$ cat config.mk
export PLATFORM = ihp-sg13g2
export DESIGN_NAME = drum_step_sequencer_flat
export DESIGN_NICKNAME = d
export VERILOG_FILES = /design/src/rtl/drum_step_sequencer_if.sv /design/src/rtl/drum_step_sequencer.sv /design/src/flat_wrapper.sv
export SDC_FILE = /design/constraint.sdc
export NUM_CORES = 1
export LEC_CHECK = 0
export ABC_AREA = 1
export BUFFER_PORTS_ARGS = -buffer_cell sg13g2_buf_2
export CAP_MARGIN = 40
export CORE_MARGIN = 20
export CORE_UTILIZATION = 45
export CTS_CLUSTER_DIAMETER = 120
export DETAILED_ROUTE_END_ITERATION = 12
export PLACE_DENSITY = 0.66
export REMOVE_ABC_BUFFERS = 1
export SYNTH_ARGS = -nofsm -noshare
export SYNTH_HDL_FRONTEND = slang
export SYNTH_SLANG_ARGS = --single-unit
$ cat constraint.sdc
create_clock -name clk -period 3.6 [get_ports clk]
set_clock_uncertainty 0.15 [all_clocks]
set_input_delay 0.72 -clock clk [delete_from_list [all_inputs] [get_ports clk]]
set_output_delay 0.72 -clock clk [all_outputs]
set_load 0.1 [all_outputs]
$ cat src/rtl/drum_step_sequencer_if.sv
// Pattern-memory configuration bus for drum_step_sequencer.
// Write handshake: a row write is accepted on every rising clk where cfg_we
// is high. There is no ready signal because the sink never stalls, so the
// master may present a new write on every cycle.
interface drum_step_sequencer_if #(
    parameter int NUM_VOICES = 4,
    parameter int NUM_STEPS  = 16
);
    logic                         cfg_we;
    logic [$clog2(NUM_STEPS)-1:0] cfg_step;
    logic [NUM_VOICES-1:0]        cfg_pattern;

    modport master (output cfg_we, cfg_step, cfg_pattern);
    modport slave  (input  cfg_we, cfg_step, cfg_pattern);
endinterface

$ cat src/rtl/drum_step_sequencer.sv
// Tempo-driven drum step sequencer: counts sample ticks, walks a writable
// pattern memory and drives one gated trigger line per voice.
// Optional build macro DRUM_SEQ_SWING_EN adds a swing[7:0] input that delays
// odd steps by (step_len*swing)>>8 samples while keeping the step period.
// seq_state / gate_state expose the top FSM and per-voice gate FSMs.
module drum_step_sequencer #(
    parameter int NUM_VOICES = 4,
    parameter int NUM_STEPS  = 16,
    parameter int TICK_BITS  = 20,
    parameter int GATE_BITS  = 16
) (
    input  logic                         clk,
    input  logic                         rst,
    input  logic                         sample_tick,
    input  logic                         run,
    input  logic [TICK_BITS-1:0]         step_len,
    input  logic [GATE_BITS-1:0]         gate_len,
`ifdef DRUM_SEQ_SWING_EN
    input  logic [7:0]                   swing,
`endif
    drum_step_sequencer_if.slave         cfg,
    input  logic [NUM_VOICES-1:0]        manual_trig,
    output logic [NUM_VOICES-1:0]        trig_out,
    output logic [$clog2(NUM_STEPS)-1:0] step_idx,
    output logic                         step_strobe,
    output logic [1:0]                   seq_state,
    output logic [2*NUM_VOICES-1:0]      gate_state
);
    localparam int STEP_W = $clog2(NUM_STEPS);
    // One spare bit so a swung count (len-1+delay) never wraps.
    localparam int CNT_W  = TICK_BITS + 1;

    typedef enum logic [1:0] {S_IDLE = 2'd0, S_START = 2'd1, S_RUN = 2'd2} seq_state_t;
    typedef enum logic [1:0] {G_OFF = 2'd0, G_ON = 2'd1, G_GAP = 2'd2} gate_state_t;

    seq_state_t            state;
    logic [CNT_W-1:0]      tick_cnt;
    logic [NUM_VOICES-1:0] pattern [NUM_STEPS];

    logic [CNT_W-1:0]      len_eff;
    logic [GATE_BITS-1:0]  gate_eff;
    logic [CNT_W-1:0]      target;
    logic [STEP_W-1:0]     fire_idx;
    logic                  boundary;
    logic                  step_fire;
    logic [NUM_VOICES-1:0] hits;

    assign len_eff  = (step_len == '0) ? CNT_W'(1) : {1'b0, step_len};
    assign gate_eff = (gate_len == '0) ? GATE_BITS'(1) : gate_len;
    assign fire_idx = (state == S_START) ? '0 : step_idx + STEP_W'(1);

`ifdef DRUM_SEQ_SWING_EN
    logic [CNT_W+7:0] swing_prod;
    logic [CNT_W-1:0] swing_dly;
    assign swing_prod = {8'd0, len_eff} * {{CNT_W{1'b0}}, swing};
    assign swing_dly  = CNT_W'(swing_prod >> 8);

    // Odd steps land late by swing_dly; the following even step comes early
    // by the same amount so the pair still spans two nominal steps.
    always_comb begin
        target = len_eff - CNT_W'(1);
        if (fire_idx[0])
            target = len_eff - CNT_W'(1) + swing_dly;
        else
            target = len_eff - CNT_W'(1) - swing_dly;
    end
`else
    // Straight grid: every step is len_eff ticks long.
    always_comb begin
        target = len_eff - CNT_W'(1);
    end
`endif

    // >= rather than == so a shortened step_len fires on the next tick.
    assign boundary  = (tick_cnt >= target);
    assign step_fire = sample_tick && run &&
                       ((state == S_START) || ((state == S_RUN) && boundary));
    // Pattern is read before this cycle's write lands, so a same-cycle write
    // to the firing row only affects the next pass.
    assign hits      = manual_trig | (step_fire ? pattern[fire_idx] : '0);
    assign seq_state = state;

    // Pattern register file, cleared on reset.
    always_ff @(posedge clk or posedge rst) begin
        if (rst) begin
            for (int i = 0; i < NUM_STEPS; i++) pattern[i] <= '0;
        end else if (cfg.cfg_we) begin
            pattern[cfg.cfg_step] <= cfg.cfg_pattern;
        end
    end

    // Top sequencer FSM: step counter, step index and strobe.
    always_ff @(posedge clk or posedge rst) begin
        if (rst) begin
            state       <= S_IDLE;
            tick_cnt    <= '0;
            step_idx    <= '0;
            step_strobe <= 1'b0;
        end else begin
            step_strobe <= step_fire;
            case (state)
                S_IDLE: begin
                    tick_cnt <= '0;
                    step_idx <= '0;
                    if (run) state <= S_START;
                end
                S_START: begin
                    if (!run) begin
                        state <= S_IDLE;
                    end else if (sample_tick) begin
                        state    <= S_RUN;
                        tick_cnt <= '0;
                        step_idx <= '0;
                    end
                end
                S_RUN: begin
                    // Stop takes priority over a coinciding step boundary.
                    if (!run) begin
                        state    <= S_IDLE;
                        tick_cnt <= '0;
                        step_idx <= '0;
                    end else if (sample_tick) begin
                        if (boundary) begin
                            tick_cnt <= '0;
                            step_idx <= fire_idx;
                        end else begin
                            tick_cnt <= tick_cnt + CNT_W'(1);
                        end
                    end
                end
                default: state <= S_IDLE;
            endcase
        end
    end

    for (genvar v = 0; v < NUM_VOICES; v++) begin : g_voice
        gate_state_t          g_state;
        logic [GATE_BITS-1:0] g_cnt;
        logic                 trig_q;

        assign trig_out[v]          = trig_q;
        assign gate_state[2*v +: 2] = g_state;

        // Per-voice gate: a hit during ON drops the line for one tick so
        // downstream edge detectors see a fresh rising edge.
        always_ff @(posedge clk or posedge rst) begin
            if (rst) begin
                g_state <= G_OFF;
                g_cnt   <= '0;
                trig_q  <= 1'b0;
            end else begin
                case (g_state)
                    G_OFF: begin
                        if (hits[v]) begin
                            g_state <= G_ON;
                            g_cnt   <= gate_eff;
                            trig_q  <= 1'b1;
                        end
                    end
                    G_ON: begin
                        if (hits[v]) begin
                            g_state <= G_GAP;
                            trig_q  <= 1'b0;
                        end else if (sample_tick) begin
                            if (g_cnt < GATE_BITS'(2)) begin
                                g_state <= G_OFF;
                                g_cnt   <= '0;
                                trig_q  <= 1'b0;
                            end else begin
                                g_cnt <= g_cnt - GATE_BITS'(1);
                            end
                        end
                    end
                    G_GAP: begin
                        if (sample_tick) begin
                            g_state <= G_ON;
                            g_cnt   <= gate_eff;
                            trig_q  <= 1'b1;
                        end
                    end
                    default: begin
                        g_state <= G_OFF;
                        trig_q  <= 1'b0;
                    end
                endcase
            end
        end
    end
endmodule

$ cat src/flat_wrapper.sv
// flat-port wrapper written by rule: the top's interface ports become plain ports
module drum_step_sequencer_flat 
#(
    parameter int NUM_VOICES = 4,
    parameter int NUM_STEPS  = 16,
    parameter int TICK_BITS  = 20,
    parameter int GATE_BITS  = 16
)
  (clk, rst, sample_tick, run, step_len, gate_len, manual_trig, trig_out, step_idx, step_strobe, seq_state, gate_state, cfg_cfg_we, cfg_cfg_step, cfg_cfg_pattern);
  drum_step_sequencer_if #(.NUM_VOICES(NUM_VOICES), .NUM_STEPS(NUM_STEPS)) cfg_i ();
  input  logic clk;
  input  logic rst;
  input  logic sample_tick;
  input  logic run;
  input  logic [TICK_BITS-1:0] step_len;
  input  logic [GATE_BITS-1:0] gate_len;
  input  logic [NUM_VOICES-1:0] manual_trig;
  output logic [NUM_VOICES-1:0] trig_out;
  output logic [$clog2(NUM_STEPS)-1:0] step_idx;
  output logic step_strobe;
  output logic [1:0] seq_state;
  output logic [2*NUM_VOICES-1:0] gate_state;
  input wire logic [$bits(cfg_i.cfg_we)-1:0] cfg_cfg_we;
  input wire logic [$bits(cfg_i.cfg_step)-1:0] cfg_cfg_step;
  input wire logic [$bits(cfg_i.cfg_pattern)-1:0] cfg_cfg_pattern;
  assign cfg_i.cfg_we = cfg_cfg_we;
  assign cfg_i.cfg_step = cfg_cfg_step;
  assign cfg_i.cfg_pattern = cfg_cfg_pattern;
  drum_step_sequencer #(.NUM_VOICES(NUM_VOICES), .NUM_STEPS(NUM_STEPS), .TICK_BITS(TICK_BITS), .GATE_BITS(GATE_BITS)) u_core (.clk(clk), .rst(rst), .sample_tick(sample_tick), .run(run), .step_len(step_len), .gate_len(gate_len), .cfg(cfg_i), .manual_trig(manual_trig), .trig_out(trig_out), .step_idx(step_idx), .step_strobe(step_strobe), .seq_state(seq_state), .gate_state(gate_state));
endmodule
==> run_results.csv, run 1 <==
group,metric,value,unit
status,run_status,"finished, violations left",
status,violated_checks,"max-fanout violations",
synthesis,synth_area_leaders,"sg13g2_dfrbpq_1, sg13g2_o21ai_1, sg13g2_nand2_1",
sta,fin_worst_hold_slack,0.137,ns
clock_tree,htree_levels,5,
power_and_ir_drop,leakagePower,1290,nW
sta,fmaxAchievable,312,MHz
routing,dr.pass1.iters,4,
sta,report.final.setup_viol,0,
floorplanning,floorplan.initialDensity,46.0,%
sta,final_cycle_share,89.1,%
critical_path,endpoint_kind,"flip-flop",
critical_path,setup.worst_path.end,"u_core.g_voice[0].g_cnt[0]",
routing,drt_iter0_markers,475,
routing,detail_route.vias_per_cell,6.17,
finish,final.fill_count,2327,
floorplanning,die_height,241,um
global_routing,grt.overflow.total,0,
critical_path,cp.arrival,3.31,ns
synthesis,yosysMostFrequentCell,"sg13g2_nand2_1",
routing,route.metal3.wl,16400,um
synthesis,synth_area_leader,"sg13g2_dfrbpq_1",
finish,layout-drive-gt1-share,15.7,%
synthesis,ys_ff_latch,163,
sta,timing.final.ws_setup,0.393,ns
synthesis,post_synth.cell_area_avg,13.4,um^2
floorplanning,tap-cell-count,0,
synthesis,synth_commonest_cells,"sg13g2_nand2_1, sg13g2_o21ai_1, sg13g2_dfrbpq_1, sg13g2_inv_1, sg13g2_nor2_1",
sta,layout_min_cycle_time,3.21,ns
critical_path,cpPeakStageDelay,0.18,ns
critical_path,worstSetupStartpoint,"step_len[6]",
sta,slew_violations,0,
power_and_ir_drop,total_power,7.53,mW
clock_tree,cts_sinks,163,
sta,rsz0062_at_grt,"false",
flow_run,cap_viol_max_count,0,
sta,hold_viol,0,
synthesis,synthDistinctLibCells,35,
floorplanning,std_cell_rows,52,
synthesis,post_synth_instance_area,0.0181,mm^2
global_routing,number_of_antenna_violations_at_the_first_check_in_global_routing,0,
power_and_ir_drop,max-vdd-ir-drop,0.00840,V
clock_tree,cts_bufs_inserted,49,
routing,metal4WireLength,949,um
global_routing,largest_net_degree_at_the_start_of_global_routing,17,
clock_tree,clockBufferDepth,3,
clock_tree,cts_hold_repair.buffers,0,
floorplanning,die_area,0.0578,mm^2
global_routing,grt_pass1_wl,58700,um
critical_path,rrSetupSlack,0.77,ns
sta,timing.max_slew.rel_slack,85.3,%
critical_path,critical_path.reg2reg.endpoint,"u_core.tick_cnt[18]",
floorplanning,core_area,0.0393,mm^2
finish,layout.core_utilization,51.7,%
clock_tree,postCtsSetupBuffers,0,
clock_tree,cts_tree,"built",
finish,growth_of_design_area_from_synthesis_to_finish,12.5,%
synthesis,synthesis.instances,1347,
critical_path,rr_startpoint,"u_core.seq_state[0]",
synthesis,synth_top_area_share,44.1,%
critical_path,crit_fanout,8,
global_routing,via_count_of_the_first_global_routing_pass,9270,
critical_path,path_class,"in -> reg",
place,gp_congestion,0.478,
sta,transition_time_at_the_pin_with_the_least_slew_margin,0.368,ns
floorplanning,io-pin-count,72,
clock_tree,worstSkewPairLatency,0.38,ns
routing,wirelength_metal2,19400,um
finish,layout.nets,1555,
routing,route.final.wire_length,36800,um
finish,antenna_cells,0,
critical_path,crit_path_start_kind,"input port",
critical_path,cp.required,3.70,ns
place,port_buffers,71,
place,place.detailed.hpwl,28000,um
routing,ant_nets,0,
routing,route.detailed.drc,0,
clock_tree,post_cts.resized_instances,0,
routing,route.vias.total,9271,
power_and_ir_drop,power-per-cell-area,370,mW/mm^2
critical_path,reg2reg_depth,24,
sta,drv_fanout,1,
routing,wl_per_cell,24.5,um
place,detailedPlace.worstSlack,0.0493,ns
routing,dr.max_layer_used,"Metal5",
worst_hold_path,min_path_type,"reg -> reg",
critical_path,cp_slowest_cell,"sg13g2_buf_1",
clock_tree,cts_root_buffer,"sg13g2_buf_8",
synthesis,seq_area_frac_synth,44.1,%
floorplanning,die_w,241,um
critical_path,cp_common_cell,"sg13g2_nand2_2",
synthesis,synthesis.yosys.warnings,1,
synthesis,ys_dominant_reg_cell,"sg13g2_dfrbpq_1",
clock_tree,clkTransAtPathRegs,0.03,ns
global_routing,grt_usage,8.48,%
-- flip-flops by register name, summed over array words and instances (netlist names) --
| name | flops |
|---|---|
| u_core.tick_cnt | 20 |
| u_core.pattern | 64 |
| u_core.seq_state | 2 |
| u_core.g_voice.trig_q | 2 |
| u_core.step_strobe | 1 |
| u_core.g_voice.g_state | 6 |
| u_core.step_idx | 4 |
| u_core.g_voice.g_cnt | 64 |
-- cell families after synthesis --
kind of cell | after synthesis | synth area share [%]
xor gates and xnor gates | 15 | 1.20
buffers and inverters | 203 | 7.76
and+or+nand+nor | 679 | 31.9
muxes | 1 | 0.100
AOI/OAI and AO/OA | 286 | 14.9
DFF | 163 | 44.1
-- worst min-delay path by stage --
stage | start | to | slack [ns] | depth (start not counted)
finish | u_core.pattern[52] | u_core.pattern[52] | 0.14 | 2
global route | u_core.pattern[52] | u_core.pattern[52] | 0.15 | 2
CTS | u_core.g_voice[3].g_cnt[7] | u_core.g_voice[3].g_cnt[7] | 0.14 | 2
detailed placement | u_core.pattern[52] | u_core.pattern[52] | 0.13 | 2
global placement | u_core.g_voice[3].g_cnt[2] | u_core.g_voice[3].g_cnt[2] | 0.12 | 2
floorplan | u_core.pattern[16] | u_core.pattern[16] | 0.12 | 2
-- cells in the final DEF (no fill, tap or decap), drive strengths merged --
cell type and count:
a21o 10, a21oi 48, a221oi 6, a22oi 11, and2 4, and3 4, buf 209, dfrbpq 163
inv 150, mux2 1, nand2 329, nand2b 26, nand3 86, nand3b 2, nand4 8, nor2 128
nor2b 40, nor3 40, nor4 11, o21ai 211, or2 1, xnor2 13, xor2 2
-- where the power goes --
| part | internal [mW] | switching [mW] | total (mW) |
|---|---|---|---|
| Sequential | 3.19 | 0.286 | 3.48 |
| Combinational | 0.743 | 1.36 | 2.11 |
| Clock | 1.32 | 0.619 | 1.94 |
-- worst max-delay path, delay by kind of cell --
kind                   cells  cell delay [ns]
XOR/XNOR                   1             0.10
AO/OA/AOI/OAI              2             0.25
AND/OR/NAND/NOR           21             1.77
buffers and inverters      5             0.46
-- metal layers --
metal	up-vias	GRT usage, %
Metal1	4824	-
Metal4	6	0
Metal3	195	13.9
Metal2	4246	20.8
Metal5	-	0
-- per-stage QoR --
step | instance area, um^2 | cells | setup TNS, ns
4_1_cts | 20400 | 1503 | 0
3_5_place_dp | 18800 | 1451 | 0
5_1_grt | 20400 | 1503 | 0
2_1_floorplan | 17500 | 1291 | -40.96
6_report | 20400 | 1503 | 0
3_3_place_gp | 18800 | 1451 | 0
-- cell type report --
| cell class | instances | area (um^2) | area share (%) |
|---|---|---|---|
| multi-input cells | 981 | 8700 | 42.8 |
| flip-flops and latches | 163 | 7990 | 39.2 |
| clock buffers | 49 | 1500 | 7.39 |
| repair buffers | 160 | 1330 | 6.53 |
| inverters | 147 | 813 | 3.99 |
| clock inverters | 3 | 16.3 | 0.0802 |
(Power assumes the default switching activity.)
==> run 2: changes to the inputs <==
==> constraint.sdc (replaced) <==
create_clock -name clk -period 3.6 [get_ports clk]
set_clock_uncertainty 0.15 [all_clocks]
set_input_delay 0.36 -clock clk [delete_from_list [all_inputs] [get_ports clk]]
set_output_delay 0.36 -clock clk [all_outputs]
set_load 0.1 [all_outputs]
==> run_results.csv, run 2 (synthesized netlist as in run 1, its figures left out) <==
group,metric,value,unit
critical_path,rr_startpoint,"u_core.seq_state[0]",
global_routing,grt_usage,8.28,%
global_routing,number_of_antenna_violations_at_the_first_check_in_global_routing,0,
clock_tree,clockBufferDepth,3,
clock_tree,htree_levels,5,
critical_path,cp.arrival,3.00,ns
sta,layout_min_cycle_time,2.90,ns
routing,ant_nets,0,
place,place.detailed.hpwl,27700,um
sta,timing.max_slew.rel_slack,86.2,%
routing,route.final.wire_length,36200,um
power_and_ir_drop,max-vdd-ir-drop,0.0111,V
finish,layout_common_cells,"sg13g2_nand2_1, sg13g2_o21ai_1, sg13g2_dfrbpq_1",
finish,antenna_cells,0,
clock_tree,postCtsSetupBuffers,0,
clock_tree,worstSkewPairLatency,0.37,ns
finish,fin_area,0.0203,mm^2
place,gp_congestion,0.479,
sta,final_cycle_share,80.7,%
critical_path,path_class,"in -> reg",
critical_path,cp.required,3.70,ns
floorplanning,die_height,241,um
finish,mostFrequentLayoutCell,"sg13g2_nand2_1",
critical_path,critical_path.top_delay_family,"simple AND/OR/NAND/NOR gates",
status,run_status,"finished, violations left",
global_routing,largest_net_degree_at_the_start_of_global_routing,17,
clock_tree,cts_bufs_inserted,49,
routing,route.vias.total,9283,
status,violated_checks,"max-fanout violations",
routing,route.detailed.drc,0,
routing,drt_iter0_markers,481,
critical_path,worstSetupStartpoint,"step_len[15]",
floorplanning,tap-cell-count,0,
power_and_ir_drop,leakagePower,1290,nW
global_routing,grt_pass1_wl,57700,um
sta,report.final.setup_viol,0,
routing,dr.pass1.iters,5,
critical_path,cp_slowest_cell,"sg13g2_o21ai_1",
clock_tree,cts_root_buffer,"sg13g2_buf_8",
finish,final.fill_count,2339,
finish,layout.nets,1549,
sta,rsz0062_at_grt,"false",
power_and_ir_drop,total_power,7.47,mW
place,placedInstanceArea,0.0187,mm^2
clock_tree,post_cts.resized_instances,0,
sta,fin_worst_hold_slack,0.0226,ns
clock_tree,cts_hold_repair.buffers,0,
clock_tree,clkTransAtPathRegs,0.03,ns
worst_hold_path,min_path_type,"in -> reg",
place,port_buffers,71,
power_and_ir_drop,power-per-cell-area,369,mW/mm^2
global_routing,via_count_of_the_first_global_routing_pass,9208,
floorplanning,die_area,0.0578,mm^2
critical_path,crit_fanout,8,
routing,detail_route.vias_per_cell,6.20,
sta,drv_fanout,1,
clock_tree,cts_sinks,163,
critical_path,endpoint_kind,"flip-flop",
flow_run,cap_viol_max_count,0,
global_routing,grt.overflow.total,0,
floorplanning,core_area,0.0393,mm^2
critical_path,crit_path_start_kind,"input port",
finish,layout_top_registers,"u_core.g_voice.g_cnt: 64 flops, u_core.pattern: 64 flops, u_core.tick_cnt: 20 flops",
sta,slew_violations,0,
floorplanning,io-pin-count,72,
clock_tree,cts_tree,"built",
floorplanning,std_cell_rows,52,
finish,layout-drive-gt1-share,15.3,%
floorplanning,floorplan.initialDensity,46.0,%
critical_path,cp_common_cell,"sg13g2_nand2_2",
routing,wl_per_cell,24.2,um
sta,transition_time_at_the_pin_with_the_least_slew_margin,0.347,ns
finish,growth_of_design_area_from_synthesis_to_finish,12.0,%
critical_path,cpPeakStageDelay,0.27,ns
sta,hold_viol,0,
floorplanning,die_w,241,um
worst_hold_path,min-delay-start,"cfg_cfg_pattern[2]",
critical_path,buffers_and_inverters_on_the_worst_path,3,
sta,fmaxAchievable,344,MHz
run 2: worst paths after layout:
path	to	slack (ns)	depth (start not counted)
max	u_core.g_voice[0].g_cnt[12]	0.70	29
min	u_core.pattern[10]	0.02	3
max reg2reg	u_core.tick_cnt[18]	0.79	24
min reg2reg	u_core.g_voice[2].g_cnt[13]	0.14	2
max in group asynchronous	u_core.pattern[26]	2.10	6
min in group asynchronous	u_core.g_voice[0].g_cnt[4]	0.19	2
run 2: through the flow:
| step | worst slack [ns] | cells | setup TNS, ns | util [%] |
|---|---|---|---|---|
| final | 0.696 | 1497 | 0 | 51.5 |
| after global routing | 0.390 | 1497 | 0 | 51.5 |
| after global placement | 0.438 | 1445 | 0 | 47.7 |
| after detailed placement | 0.328 | 1445 | 0 | 47.7 |
| after floorplan | -0.0103 | 1291 | -0.0620 | - |
| after CTS | 0.701 | 1497 | 0 | 51.5 |
run 2: metal layers:
layer / wire length [um] / global-route usage, % / up-vias / part of all wire (%)
Metal5: 0 / 0 / - / 0
Metal4: 1560 / 0.256 / 0 / 4.3
Metal3: 16100 / 13.2 / 223 / 44
Metal2: 18600 / 20.5 / 4248 / 51
Metal1: - / - / 4812 / -
run 2: report_power, final:
part / internal (mW) / switching (mW)
clock: 1.32 / 0.606
combinational: 0.713 / 1.36
sequential: 3.19 / 0.286
total: 5.23 / 2.25
run 2: area by class of cell:
type	instances	area (um^2)	share of cell area [%]
multi-input combinational	981	8700	42.9
clock inverter	3	16.3	0.0806
timing repair buffer	154	1250	6.15
clock buffer	49	1500	7.42
sequential	163	7990	39.4
inverter	147	813	4.01
run 2: tightest hold or removal path: cells and delay by family:
family | cells | cell delay [ns]
AND/OR/NAND/NOR | 1 | 0.04
buffers and inverters | 1 | 0.07
AO/OA/AOI/OAI | 1 | 0.04
==> run 3: changes to the inputs <==
==> constraint.sdc (replaced) <==
create_clock -name clk -period 2.65 [get_ports clk]
set_clock_uncertainty 0.15 [all_clocks]
set_input_delay 0.265 -clock clk [delete_from_list [all_inputs] [get_ports clk]]
set_output_delay 0.265 -clock clk [all_outputs]
set_load 0.1 [all_outputs]
==> run_results.csv, run 3 (synthesized netlist as in run 1, its figures left out) <==
group,metric,value,unit
finish,layout_common_cells,"sg13g2_nand2_1, sg13g2_o21ai_1, sg13g2_dfrbpq_1",
power_and_ir_drop,power-per-cell-area,485,mW/mm^2
status,violated_checks,"max-fanout violations",
sta,drv_fanout,1,
sta,timing.final.ws_setup,0.125,ns
finish,fin_area,0.0216,mm^2
global_routing,via_count_of_the_first_global_routing_pass,9561,
routing,route.final.wire_length,37500,um
worst_hold_path,min_path_type,"in -> reg",
global_routing,largest_net_degree_at_the_start_of_global_routing,17,
finish,layout_top_registers,"u_core.g_voice.g_cnt: 64 flops, u_core.pattern: 64 flops, u_core.tick_cnt: 20 flops",
floorplanning,tap-cell-count,0,
finish,sequential_standard_cell_area,0.00799,mm^2
clock_tree,worstSkewPairLatency,0.38,ns
routing,ant_nets,0,
critical_path,cpPeakStageDelay,0.15,ns
flow_run,cap_viol_max_count,0,
power_and_ir_drop,leakagePower,1240,nW
finish,layout-drive-gt1-share,19.2,%
place,placedInstanceArea,0.0194,mm^2
routing,detail_route.vias_per_cell,5.98,
routing,drt_iter0_markers,569,
critical_path,critical_path_cell_count,30,
floorplanning,std_cell_rows,52,
power_and_ir_drop,total_power,10.5,mW
critical_path,crit_path_start_kind,"input port",
place,port_buffers,71,
routing,wl_per_cell,23.5,um
clock_tree,cts_bufs_inserted,49,
finish,layout.nets,1650,
sta,final_cycle_share,95.3,%
global_routing,number_of_antenna_violations_at_the_first_check_in_global_routing,0,
finish,antenna_cells,0,
sta,layout_min_cycle_time,2.53,ns
routing,dr.pass1.iters,5,
critical_path,path_class,"in -> reg",
floorplanning,die_w,241,um
global_routing,grt.overflow.total,0,
clock_tree,clkTransAtPathRegs,0.03,ns
critical_path,endpoint_kind,"flip-flop",
clock_tree,cts_sinks,163,
floorplanning,floorplan.initialDensity,46.0,%
routing,route.detailed.drc,0,
status,run_status,"finished, violations left",
finish,multi_input_comb_area,0.00889,mm^2
worst_hold_path,min_path_cells,3,
critical_path,cp.required,2.75,ns
global_routing,grt_pass1_wl,59600,um
sta,transition_time_at_the_pin_with_the_least_slew_margin,0.335,ns
sta,fmaxAchievable,396,MHz
clock_tree,clockBufferDepth,3,
place,gp_congestion,0.478,
global_routing,grt_usage,8.51,%
sta,rsz0062_at_grt,"true",
clock_tree,htree_levels,5,
finish,mostFrequentLayoutCell,"sg13g2_nand2_1",
sta,hold_viol,0,
finish,final.fill_count,2233,
sta,report.final.setup_viol,0,
clock_tree,cts_tree,"built",
critical_path,reg2reg_depth,20,
critical_path,buffers_and_inverters_on_the_worst_path,6,
critical_path,cp_common_cell,"sg13g2_nand2_2",
place,detailedPlace.worstSlack,-0.245,ns
critical_path,cp.arrival,2.63,ns
critical_path,critical_path.top_delay_family,"simple AND/OR/NAND/NOR gates",
floorplanning,die_area,0.0578,mm^2
floorplanning,core_area,0.0393,mm^2
finish,growth_of_design_area_from_synthesis_to_finish,19.3,%
place,place.detailed.hpwl,28300,um
sta,timing.max_slew.rel_slack,86.6,%
sta,slew_violations,0,
clock_tree,cts_root_buffer,"sg13g2_buf_8",
critical_path,cp_slowest_cell,"sg13g2_nor3_2",
critical_path,crit_fanout,5,
sta,fin_worst_hold_slack,0.0396,ns
routing,route.vias.total,9553,
floorplanning,io-pin-count,72,
floorplanning,die_height,241,um
power_and_ir_drop,max-vdd-ir-drop,0.0149,V
==> run 3: cell types whose count changed in the layout (fill, tap and decap cells not counted), moves of 6 or more <==
cell | before | now
sg13g2_buf_1 | 83 | 149
sg13g2_buf_2 | 71 | 79
sg13g2_buf_4 | 0 | 6
sg13g2_buf_8 | 33 | 47
sg13g2_nand2_1 | 245 | 218
sg13g2_nand2_2 | 84 | 111
sg13g2_nor2_1 | 120 | 105
sg13g2_nor2_2 | 8 | 23
==> run 3: final timing paths <==
kind | startpoint | to | slack (ns)
min in group asynchronous | rst | u_core.g_voice[0].g_state[1] | 0.28
max reg2reg | u_core.step_idx[0] | u_core.g_voice[3].g_cnt[15] | 0.16
max | step_len[17] | u_core.g_voice[1].g_cnt[14] | 0.12
min reg2reg | u_core.g_voice[3].g_cnt[7] | u_core.g_voice[3].g_cnt[7] | 0.14
min | cfg_cfg_pattern[1] | u_core.pattern[41] | 0.04
max in group asynchronous | rst | u_core.tick_cnt[3] | 1.53
==> run 3: repair_timing <==
action / in CTS / in global routing
setup buffers: 0 / 19
hold buffers: 5 / 0
endpoints found under the setup margin: 0 / 72
gates resized for setup: 0 / 71
endpoints found under the hold margin: 6 / 0
==> run 3: layout make-up <==
cell class | count | share of cell area [%]
inverters | 147 | 3.77
repair buffers | 255 | 11.1
multi-input cells | 981 | 41.1
clock buffers | 49 | 6.97
clock inverters | 3 | 0.0756
flip-flops and latches | 163 | 37.0
==> run 3: stage by stage <==
step	util [%]	std cells	TNS (ns)
after floorplan	-	1291	-170.74
after global placement	49.4	1522	-10.55
after detailed placement	49.4	1522	-13.62
after CTS	53.4	1579	0
after global routing	54.9	1598	-2.17
final	54.9	1598	0
==> run 3: tightest hold or removal path, cell delays in order <==
cell	delay, ns
sg13g2_buf_2	0.05
sg13g2_inv_1	0.10
sg13g2_a21oi_1	0.09
==> run 3: routing by layer <==
metal,global-route usage [%],vias to the layer above,wire length (um)
Metal4,0,0,1300
Metal1,-,5014,-
Metal3,13.6,206,16600
Metal2,21.2,4333,19600
Metal5,0,-,0
==> run 3: where the power goes <==
group / total, mW / switching, mW / internal (mW)
clock network: 2.62 / 0.825 / 1.79
registers: 4.74 / 0.399 / 4.34
logic: 3.12 / 1.92 / 1.20
